## src/rtl/basic_io_pkg.sv

```systemverilog
// Shared types and helpers for the LogiPi basic I/O controller.
package basic_io_pkg;

  localparam int MODE_W = 2;

  typedef enum logic [MODE_W-1:0] {
    MODE_MIRROR = 2'd0,
    MODE_COUNT  = 2'd1,
    MODE_BLINK  = 2'd2,
    MODE_SHIFT  = 2'd3
  } mode_e;

  // Counter width able to hold 0..max_count-1, never narrower than one bit.
  function automatic int cnt_width(input int max_count);
    int w;
    w = $clog2(max_count);
    if (w < 1) begin
      w = 1;
    end else begin
      w = w;
    end
    return w;
  endfunction

endpackage

```

## src/rtl/io_debounce.sv

```systemverilog
// Single-bit 2-flop synchroniser followed by a stability-count debouncer.
module io_debounce
  import basic_io_pkg::*;
#(
  parameter int DEB_CYCLES = 50000
) (
  input  logic OSC_FPGA,
  input  logic RST_N,
  input  logic din,
  output logic dout
);

  localparam int              CNT_W    = cnt_width(DEB_CYCLES);
  localparam logic [CNT_W-1:0] CNT_LAST = CNT_W'(DEB_CYCLES - 1);

  logic             sync1_r;
  logic             sync2_r;
  logic             deb_r;
  logic [CNT_W-1:0] cnt_r;

  // Two-flop synchroniser for the asynchronous pin.
  always_ff @(posedge OSC_FPGA or negedge RST_N) begin
    if (!RST_N) begin
      sync1_r <= 1'b0;
      sync2_r <= 1'b0;
    end else begin
      sync1_r <= din;
      sync2_r <= sync1_r;
    end
  end

  // Any return to the held value restarts the stability count.
  always_ff @(posedge OSC_FPGA or negedge RST_N) begin
    if (!RST_N) begin
      deb_r <= 1'b0;
      cnt_r <= '0;
    end else if (sync2_r == deb_r) begin
      cnt_r <= '0;
    end else if (cnt_r == CNT_LAST) begin
      deb_r <= sync2_r;
      cnt_r <= '0;
    end else begin
      cnt_r <= cnt_r + CNT_W'(1);
    end
  end

  assign dout = deb_r;

endmodule

```

## src/rtl/basic_io_ctrl.sv

```systemverilog
// Board I/O controller: debounced buttons/switches, press pulses and LED modes.
// Build option BASIC_IO_BLINK_EN adds the BLINK mode and its prescaler.
module basic_io_ctrl
  import basic_io_pkg::*;
#(
  parameter int N_IO       = 2,
  parameter int DEB_CYCLES = 50000,
  parameter int BLINK_DIV  = 25000000
) (
  input  logic            OSC_FPGA,
  input  logic            RST_N,
  input  logic [N_IO-1:0] PB,
  input  logic [N_IO-1:0] SW,
  output logic [N_IO-1:0] LED,
  output logic [N_IO-1:0] PB_PRESS
);

  localparam logic [N_IO-1:0] SHIFT_INIT = {{(N_IO-1){1'b0}}, 1'b1};

  if (N_IO < 2 || DEB_CYCLES < 2 || BLINK_DIV < 2) begin : g_bad_param
    $error("basic_io_ctrl: N_IO, DEB_CYCLES and BLINK_DIV must all be >= 2");
  end

  logic [N_IO-1:0] pb_deb_s;
  logic [N_IO-1:0] sw_deb_s;
  logic [N_IO-1:0] pb_deb_prev_r;
  logic [N_IO-1:0] pb_rise_r;
  logic [N_IO-1:0] press_cnt_r;
  logic [N_IO-1:0] shift_reg_r;
  logic [N_IO-1:0] led_next_s;
  mode_e           mode_r;
  mode_e           mode_next_s;

  for (genvar i = 0; i < N_IO; i++) begin : g_deb
    io_debounce #(.DEB_CYCLES(DEB_CYCLES)) u_pb_deb (
      .OSC_FPGA (OSC_FPGA),
      .RST_N    (RST_N),
      .din      (PB[i]),
      .dout     (pb_deb_s[i])
    );
    io_debounce #(.DEB_CYCLES(DEB_CYCLES)) u_sw_deb (
      .OSC_FPGA (OSC_FPGA),
      .RST_N    (RST_N),
      .din      (SW[i]),
      .dout     (sw_deb_s[i])
    );
  end

  // Rising-edge detect on debounced buttons; PB_PRESS trails pb_rise by a cycle.
  always_ff @(posedge OSC_FPGA or negedge RST_N) begin
    if (!RST_N) begin
      pb_deb_prev_r <= '0;
      pb_rise_r     <= '0;
      PB_PRESS      <= '0;
    end else begin
      pb_deb_prev_r <= pb_deb_s;
      pb_rise_r     <= pb_deb_s & ~pb_deb_prev_r;
      PB_PRESS      <= pb_rise_r;
    end
  end

`ifdef BASIC_IO_BLINK_EN
  localparam int               PRE_W    = cnt_width(BLINK_DIV);
  localparam logic [PRE_W-1:0] PRE_LAST = PRE_W'(BLINK_DIV - 1);

  logic [PRE_W-1:0] prescale_r;
  logic             blink_phase_r;

  // Free-running prescaler; the phase flips once per full count.
  always_ff @(posedge OSC_FPGA or negedge RST_N) begin
    if (!RST_N) begin
      prescale_r    <= '0;
      blink_phase_r <= 1'b0;
    end else if (prescale_r == PRE_LAST) begin
      prescale_r    <= '0;
      blink_phase_r <= ~blink_phase_r;
    end else begin
      prescale_r    <= prescale_r + PRE_W'(1);
    end
  end
`endif

  // Mode sequencing on a bit-1 press; BLINK is skipped when it is not built.
  always_comb begin
    mode_next_s = mode_r;
    if (pb_rise_r[1]) begin
      case (mode_r)
        MODE_MIRROR: mode_next_s = MODE_COUNT;
`ifdef BASIC_IO_BLINK_EN
        MODE_COUNT:  mode_next_s = MODE_BLINK;
`else
        MODE_COUNT:  mode_next_s = MODE_SHIFT;
`endif
        MODE_BLINK:  mode_next_s = MODE_SHIFT;
        MODE_SHIFT:  mode_next_s = MODE_MIRROR;
        default:     mode_next_s = MODE_MIRROR;
      endcase
    end else begin
      mode_next_s = mode_r;
    end
  end

  // LED source selection from the registered mode and state.
  always_comb begin
    led_next_s = sw_deb_s;
    case (mode_r)
      MODE_MIRROR: led_next_s = sw_deb_s;
      MODE_COUNT:  led_next_s = press_cnt_r;
`ifdef BASIC_IO_BLINK_EN
      MODE_BLINK:  led_next_s = {N_IO{blink_phase_r}} & sw_deb_s;
`else
      MODE_BLINK:  led_next_s = sw_deb_s;
`endif
      MODE_SHIFT:  led_next_s = shift_reg_r;
      default:     led_next_s = sw_deb_s;
    endcase
  end

  // Mode, press counter, one-hot rotator and LED register.
  always_ff @(posedge OSC_FPGA or negedge RST_N) begin
    if (!RST_N) begin
      mode_r      <= MODE_MIRROR;
      press_cnt_r <= '0;
      shift_reg_r <= SHIFT_INIT;
      LED         <= '0;
    end else begin
      mode_r <= mode_next_s;
      LED    <= led_next_s;
      if (pb_rise_r[0]) begin
        press_cnt_r <= press_cnt_r + N_IO'(1);
        shift_reg_r <= {shift_reg_r[N_IO-2:0], shift_reg_r[N_IO-1]};
      end else begin
        press_cnt_r <= press_cnt_r;
        shift_reg_r <= shift_reg_r;
      end
    end
  end

endmodule

```

## config.mk

```make
export PLATFORM = ihp-sg13g2
export DESIGN_NAME = basic_io_ctrl
export DESIGN_NICKNAME = d
export VERILOG_FILES = /design/src/rtl/basic_io_pkg.sv /design/src/rtl/io_debounce.sv /design/src/rtl/basic_io_ctrl.sv
export SDC_FILE = /design/constraint.sdc
export NUM_CORES = 1
export LEC_CHECK = 0
export ABC_AREA = 1
export BUFFER_PORTS_ARGS = -buffer_cell sg13g2_buf_2
export CORE_ASPECT_RATIO = 0.7
export CORE_MARGIN = 20
export CORE_UTILIZATION = 40
export DETAILED_ROUTE_END_ITERATION = 8
export HOLD_SLACK_MARGIN = 0.02
export PLACE_DENSITY_LB_ADDON = 0.15
export SLEW_MARGIN = 10
export SYNTH_ARGS = -nofsm -noshare
export SYNTH_HDL_FRONTEND = slang
export SYNTH_SLANG_ARGS = --single-unit
```

## constraint.sdc

```tcl
create_clock -name OSC_FPGA -period 4.15 [get_ports OSC_FPGA]
set_input_delay 1.0375 -clock OSC_FPGA [delete_from_list [all_inputs] [get_ports OSC_FPGA]]
set_output_delay 1.0375 -clock OSC_FPGA [all_outputs]
set_load 0.01 [all_outputs]
```

==> impl_metrics.toml, run 1 <==
[worst_setup_path]
cp-start-kind = "input port"
critPathArrivalTime_ns = 1.93
crit_fanout = 8
cp-end-kind = "asynchronous set/reset pin"
path_class = "input port to asynchronous set/reset pin"
cp.required_ns = 4.26

[placed_design]
gp_congestion = 0.459
dpl.hpwl_mm = 6.37
numPlacedInstances = 413
numPortBuffers = 9
dpl_cell_area_um2 = 7140

[sta]
fmax_mhz = 551
fin_skew_ns = 0.0214
finalSetupTns_ns = 0
tightestPinTransition_ns = 0.236
drv_fanout = 1
hold_ws_ns = 0.190
finalSetupViolCount = 0
rsz0062_at_grt = "no"
slew_headroom_pct = 90.6
hold_viol = 0
finalCritPeriodShare_pct = 43.7
min_period_ns = 1.81
maxSlewViolCount = 0

[pwr]
leakagePower_uw = 0.589
powerDensity_nw_per_um2 = 259
power_uw = 2060
ir_worst_vdd_uv = 4920

[detailed_routing]
via_per_inst = 5.86
wl_metal3_mm = 4.35
drtAntennaViolNets = 0
drt_iter0_drc = 62
routedWlPerCell_um = 19.9
metal4_length_um = 26
routed_wl_mm = 8.68
dr.pass1.iters = 4
vias = 2555
metal2_length_mm = 4.30
drc_errors = 0

[layout]
instances_no_fill = 436
area_delta_synth_final_pct = 14.2
antennaDiodeCount = 0
final_common_cell = "dfrbpq_1"
layout-drive-gt1-share_pct = 11.7
final_cell_mix = "90 x dfrbpq_1, 77 x nor2_1, 60 x nor3_1"
fill_cells = 935
layout.nets = 438
final_area_um2 = 7920

[floorplanning]
start_util_pct = 41.7
nWellTaps = 0
die_h_um = 150
std_cell_rows = 28
die_area_um2 = 29600
die_w_um = 197
pin_count = 10
placeableCoreArea_um2 = 16600

[run]
maxCapViolCount = 0

[yosys]
syn_avg_cell_area_um2 = 17.9
netlist_area_um2 = 6930
synth-main-ff-cell = "dfrbpq_1"
synth_seq_area_share_pct = 63.6
synth_cell_types = 24
synthCells = 387
ys_ff_latch = 90
syn_nets = 393
ys_warn_count = 1

[clocking]
clk_path_buf_depth = 2
htree_levels = 4
holdBufCountCts = 0
cts_resized = 0
cts-root-buf = "buf_8"
cts_tree = "done"
cts_setup_buffers = 0
cts_buffers = 17
worstSkewPairLatency_ns = 0.30
cts_sinks = 90
clk_pin_slew_ns = 0.03

[worst_hold_path]
hp-class = "register to register"

[grt]
track_usage_pct = 4.42
grt_max_degree = 17
antenna_found_initial = 0
overflow = 0
grt_pass1_wl_mm = 14.9
grt_pass1_vias = 2735

[status]
status = "finished, violations left"
violations = "max-fanout violations"
path summary, 6_finish.rpt:
path	from	endpoint	slack, ns	cells past startpoint
setup / recovery	RST_N	g_deb[1].u_sw_deb.cnt_r[4]	2.34	5
hold / removal	g_deb[0].u_sw_deb.sync1_r	g_deb[0].u_sw_deb.sync2_r	0.19	0
setup reg to reg	g_deb[1].u_sw_deb.cnt_r[0]	g_deb[1].u_sw_deb.cnt_r[15]	2.60	9
hold reg to reg	g_deb[0].u_sw_deb.sync1_r	g_deb[0].u_sw_deb.sync2_r	0.19	0
max in group OSC_FPGA	PB_PRESS[0]	PB_PRESS[0]	2.56	1
min in group asynchronous	RST_N	g_deb[1].u_pb_deb.cnt_r[3]	0.97	1
power breakdown:
group / switching (uW) / internal [uW]
sequential: 4.25 / 1180
combinational: 21.1 / 8.07
clock: 256 / 581
per-stage QoR:
stage,setup WS [ns],utilization (%)
after floorplan,2.84,-
after global placement,2.04,43.0
after detailed placement,2.01,43.0
after CTS,2.31,47.7
after global routing,2.23,47.7
final,2.34,47.7
kinds of logic after synthesis:
family,synth area share [%]
and+or+nand+nor,28.9
xor gates and xnor gates,1.47
muxes,1.05
buffers and inverters,3.95
DFF,63.6
AOI/OAI and AO/OA,1.10
sequential cells by signal (all words and copies together) (netlist names):
signal,count
press_cnt_r,2
PB_PRESS,2
pb_deb_prev_r,2
shift_reg_r,2
g_deb.u_pb_deb.sync1_r,2
g_deb.u_sw_deb.sync2_r,2
mode_r,2
g_deb.u_pb_deb.cnt_r,32
LED,2
g_deb.u_pb_deb.sync2_r,2
pb_rise_r,2
g_deb.u_sw_deb.dout,2
g_deb.u_sw_deb.sync1_r,2
g_deb.u_pb_deb.dout,2
g_deb.u_sw_deb.cnt_r,32
synthesized netlist by cell type, types with 2 or more instances:
library cell | n | area [um2]
dfrbpq_1 | 90 | 4410
nor2_1 | 77 | 559
nor3_1 | 60 | 544
inv_1 | 49 | 267
nand2_1 | 32 | 232
nand3_1 | 15 | 136
nor2b_2 | 8 | 102
nor3_2 | 8 | 131
nand2_2 | 7 | 76.2
nor2b_1 | 6 | 54.4
xor2_1 | 5 | 72.6
mux2_1 | 4 | 72.6
nand4_1 | 4 | 43.5
o21ai_1 | 4 | 36.3
a21oi_1 | 3 | 27.2
and2_1 | 3 | 27.2
nor4_1 | 3 | 32.7
nand3b_1 | 2 | 25.4
xnor2_1 | 2 | 29.0
metal layers:
| layer | vias to the layer above | global-route usage [%] | share of wire (%) |
|---|---|---|---|
| Metal2 | 1120 | 9.64 | 50 |
| Metal1 | 1425 | - | - |
| Metal3 | 10 | 8.18 | 50 |
| Metal4 | 0 | 0 | 0.30 |
| Metal5 | - | 0 | 0 |
worst max-delay path: stages:
cell and delay (ns):
buf_2 0.11, buf_1 0.19, buf_1 0.16, buf_1 0.18
buf_1 0.25
cell type report:
| cell class | count | area [um2] | share of cell area, % |
|---|---|---|---|
| inverters | 49 | 267 | 3.37 |
| flip-flops and latches | 90 | 4410 | 55.7 |
| clock inverters | 6 | 32.7 | 0.412 |
| repair buffers | 27 | 212 | 2.68 |
| clock buffers | 17 | 749 | 9.46 |
| multi-input cells | 247 | 2250 | 28.4 |
Note: power is estimated with default switching activity, not from simulation.
==> run 2, diff against run 1 <==
Clock period 4.15 ns to 1.48 ns, I/O delays scaled along.
==> impl_metrics.toml, run 2 (synthesis gave the netlist of run 1 again) <==
[floorplanning]
start_util_pct = 41.7
pin_count = 10
die_w_um = 197
std_cell_rows = 28
die_h_um = 150
nWellTaps = 0
die_area_um2 = 29600
placeableCoreArea_um2 = 16600

[status]
violations = "max-fanout violations"
status = "finished, violations left"

[worst_setup_path]
reg2reg_to = "g_deb[1].u_pb_deb.cnt_r[15]"
cp-start-kind = "register"
cpLargestDelayFamily = "simple AND/OR/NAND/NOR gates"
cp.required_ns = 1.66
path_cells = "nand3_1 > nor2b_2 > nand2_2 > nor2b_2 > nand2_2 > nor3_2 > nand2_2 > nor3_2 > nand2_2 > nor2b_2 > nand2_1 > nand2_1 > nor2_1"
critPathArrivalTime_ns = 1.56
rrSetupSlack_ns = 0.10
cp_slowest_cell = "dfrbpq_2"
cp-end-kind = "register"
r2r-start = "g_deb[1].u_pb_deb.cnt_r[1]"
path_class = "register to register"
crit_fanout = 3
crit_buf_inv = 0
rr_worst_depth = 13
critPathMaxStageDelay_ns = 0.19
crit_top_cell = "nand2_2"

[detailed_routing]
routed_wl_mm = 9.19
dr.pass1.iters = 4
drt_iter0_drc = 88
drtAntennaViolNets = 0
drc_errors = 0
routedWlPerCell_um = 19.5
vias = 2700
via_per_inst = 5.72

[clocking]
cts-root-buf = "buf_8"
clk_path_buf_depth = 2
worstSkewPairLatency_ns = 0.30
cts_sinks = 90
clk_pin_slew_ns = 0.03
cts_tree = "done"
htree_levels = 4
cts_buffers = 17

[worst_hold_path]
hp-class = "input port to register"
hold_start = "PB[1]"
whs_endpoint = "g_deb[1].u_pb_deb.sync1_r"
hold_path_depth = 1

[sta]
maxSlewViolCount = 0
fin_skew_ns = 0.00902
fin_ws_ns = 0.103
drv_fanout = 1
rsz0062_at_grt = "yes"
hold_viol = 0
finalCritPeriodShare_pct = 93.1
finalSetupTns_ns = 0
fmax_mhz = 726
slew_headroom_pct = 91.3
min_period_ns = 1.38
finalSetupViolCount = 0
tightestPinTransition_ns = 0.218

[layout]
antennaDiodeCount = 0
fill_cells = 930
final_common_cell = "dfrbpq_1"
layout.nets = 474
seq_area_um2 = 4410
layout-drive-gt1-share_pct = 12.9
multi_input_area_um2 = 2270
top_regs = "g_deb.u_pb_deb.cnt_r (32), g_deb.u_sw_deb.cnt_r (32)"
area_delta_synth_final_pct = 18.4
final_cell_mix = "88 x dfrbpq_1, 77 x nor2_1, 60 x nor3_1"
instances_no_fill = 472

[grt]
track_usage_pct = 4.51
antenna_found_initial = 0
overflow = 0
grt_pass1_wl_mm = 15.3
grt_pass1_vias = 2844
grt_max_degree = 17

[pwr]
powerDensity_nw_per_um2 = 705
leakagePower_uw = 0.574
power_uw = 5790
ir_worst_vdd_uv = 10100

[run]
maxCapViolCount = 0

[placed_design]
numPortBuffers = 9
dpl.hpwl_mm = 6.46
dp_slack_ns = 0.0327
numPlacedInstances = 425
gp_congestion = 0.461
[run 2: changes by cell type in the layout (fill, tap and decap cells not counted)]
cell | before | now
buf_1 | 18 | 51
nor2b_1 | 6 | 5
buf_2 | 9 | 12
dfrbpq_1 | 90 | 88
nor2b_2 | 8 | 9
nand2_1 | 32 | 28
dfrbpq_2 | 0 | 2
nand2_2 | 7 | 11
[run 2: how the worst max path moves through the flow]
stage | end | slack (ns) | startpoint | cells after the start
after global routing | g_deb[1].u_pb_deb.cnt_r[15] | -0.04 | g_deb[1].u_pb_deb.cnt_r[1] | 13
after detailed placement | g_deb[1].u_pb_deb.cnt_r[15] | 0.03 | g_deb[1].u_pb_deb.cnt_r[0] | 13
after global placement | g_deb[1].u_pb_deb.cnt_r[14] | 0.1 | g_deb[1].u_pb_deb.cnt_r[1] | 12
after floorplan | g_deb[1].u_sw_deb.cnt_r[15] | 0.17 | g_deb[1].u_sw_deb.cnt_r[0] | 9
after CTS | g_deb[1].u_pb_deb.cnt_r[15] | 0.01 | g_deb[1].u_pb_deb.cnt_r[1] | 13
final | g_deb[1].u_pb_deb.cnt_r[15] | 0.10 | g_deb[1].u_pb_deb.cnt_r[1] | 13
[run 2: worst register-to-register path: cells and delay by family (launching register included)]
kind	cells	stage delay (ns)
AND/OR/NAND/NOR	13	1.08
flip-flops	1	0.19
[run 2: repair_timing]
item,in CTS,in global routing
resized for setup,0,7
setup buffers,0,24
setup endpoints to repair,0,11
hold buffers,0,0
[run 2: area by class of cell]
cell class,count,area share [%]
repair buffers,63,5.83
multi-input cells,247,27.6
clock buffers,17,9.13
inverters,49,3.25
flip-flops and latches,90,53.7
clock inverters,6,0.398
[run 2: layer usage]
metal	wire [um]	up-vias	track usage (%)	share of wire, %
Metal1	-	1493	-	-
Metal2	4720	1182	9.91	51
Metal3	4400	25	8.32	48
Metal4	68	0	0	0.74
Metal5	0	-	0	0
[run 2: per-stage QoR]
step | utilization, % | hold slack [ns] | instance area [um2]
2_1_floorplan | - | 0.184 | 6930
3_3_place_gp | 43.5 | 0.184 | 7230
3_5_place_dp | 43.5 | 0.185 | 7230
4_1_cts | 48.2 | 0.146 | 8010
5_1_grt | 49.4 | 0.128 | 8210
6_report | 49.4 | 0.160 | 8210
[run 2: report_power, final]
part	switching (uW)	internal, uW
Clock	745	1630
Combinational	59.7	25.4
Sequential	12.4	3320
Total	817	4970
==> run 3, diff against run 2 <==
Clock period 1.48 ns to 1.7 ns, I/O delays scaled along.
==> impl_metrics.toml, run 3 (synthesis gave the netlist of run 1 again) <==
[detailed_routing]
vias = 2567
routedWlPerCell_um = 19.8
routed_wl_mm = 8.75
via_per_inst = 5.79
wl_metal3_mm = 4.18
drc_errors = 0
metal4_length_um = 67
drtAntennaViolNets = 0
drt_iter0_drc = 91
dr.pass1.iters = 4
metal2_length_mm = 4.51

[clocking]
cts-root-buf = "buf_8"
cts_buffers = 17
clk_pin_slew_ns = 0.03
cts_sinks = 90
holdBufCountCts = 0
worstSkewPairLatency_ns = 0.30
htree_levels = 4
clk_path_buf_depth = 2
cts_tree = "done"

[floorplanning]
die_area_um2 = 29600
die_w_um = 197
nWellTaps = 0
start_util_pct = 41.7
placeableCoreArea_um2 = 16600
std_cell_rows = 28
die_h_um = 150
pin_count = 10

[layout]
multi_input_area_um2 = 2260
fill_cells = 934
area_delta_synth_final_pct = 15.1
layout-drive-gt1-share_pct = 12.2
top_regs = "g_deb.u_pb_deb.cnt_r (32), g_deb.u_sw_deb.cnt_r (32)"
layout.nets = 445
final_cell_mix = "90 x dfrbpq_1, 77 x nor2_1, 60 x nor3_1"
seq_area_um2 = 4410
antennaDiodeCount = 0
final_common_cell = "dfrbpq_1"

[status]
status = "finished, violations left"
violations = "max-fanout violations"

[worst_setup_path]
crit_fanout = 5
cp-end-kind = "register"
path_class = "register to register"
cp-start-kind = "register"
cp.required_ns = 1.88
rrSetupSlack_ns = 0.16
critPathArrivalTime_ns = 1.72

[pwr]
power_uw = 5030
powerDensity_nw_per_um2 = 630
leakagePower_uw = 0.586
ir_worst_vdd_uv = 4050

[grt]
overflow = 0
grt_max_degree = 17
grt_pass1_wl_mm = 14.5
antenna_found_initial = 0
grt_pass1_vias = 2675
track_usage_pct = 4.34

[sta]
hold_ws_ns = 0.190
finalCritPeriodShare_pct = 90.4
hold_viol = 0
maxSlewViolCount = 0
fin_skew_ns = 0.00461
finalSetupViolCount = 0
min_period_ns = 1.54
tightestPinTransition_ns = 0.231
fin_ws_ns = 0.163
drv_fanout = 1
fmax_mhz = 651
slew_headroom_pct = 90.8

[placed_design]
dp_slack_ns = 0.137
gp_congestion = 0.463
dpl.hpwl_mm = 6.40
numPortBuffers = 9

[worst_hold_path]
hp-class = "register to register"

[run]
maxCapViolCount = 0
## run 3: power by group
group	switching (uW)	internal, uW	total (uW)
Combinational	52.0	21.2	73.3
Clock	636	1420	2050
Sequential	10.4	2890	2900
## run 3: path summary, 6_finish.rpt
path	to	cells past startpoint	from
setup / recovery	g_deb[1].u_sw_deb.cnt_r[15]	9	g_deb[1].u_sw_deb.cnt_r[0]
hold / removal	g_deb[1].u_sw_deb.sync2_r	0	g_deb[1].u_sw_deb.sync1_r
setup reg to reg	g_deb[1].u_sw_deb.cnt_r[15]	9	g_deb[1].u_sw_deb.cnt_r[0]
hold reg to reg	g_deb[1].u_sw_deb.sync2_r	0	g_deb[1].u_sw_deb.sync1_r
max in group asynchronous	g_deb[1].u_sw_deb.dout	3	RST_N
min in group asynchronous	g_deb[1].u_pb_deb.cnt_r[14]	1	RST_N
## run 3: routing by layer
layer | track usage, % | vias to the layer above | part of all wire (%)
Metal1 | - | 1432 | -
Metal2 | 9.94 | 1119 | 51
Metal3 | 7.70 | 16 | 48
Metal4 | 0 | 0 | 0.77
Metal5 | 0 | - | 0
## run 3: final cells by class
class,instances,share of cell area (%)
inverter,49,3.34
multi-input combinational,247,28.3
timing repair buffer,34,3.34
clock inverter,6,0.409
clock buffer,17,9.39
sequential,90,55.3
## run 3: what timing repair did
action	4_1_cts	5_1_grt
resized for setup	0	1
setup endpoints to repair	0	3
setup buffers	0	4
## run 3: critical path: stages, from the launching register on
cell and delay, ns:
dfrbpq_1 0.21, nand2_2 0.08, nor3_2 0.15, nand4_1 0.21
nor3_2 0.17, nand4_1 0.21, nor3_2 0.18, nand2_2 0.09
nand2b_2 0.03, nor2b_2 0.09
## run 3: stage by stage
| step | setup TNS [ns] | instances | area [um2] | util [%] |
|---|---|---|---|---|
| after floorplan | 0 | 387 | 6930 | - |
| after global placement | 0 | 416 | 7170 | 43.1 |
| after detailed placement | 0 | 416 | 7170 | 43.1 |
| after CTS | 0 | 439 | 7950 | 47.8 |
| after global routing | -0.00221 | 443 | 7980 | 48.0 |
| final | 0 | 443 | 7980 | 48.0 |
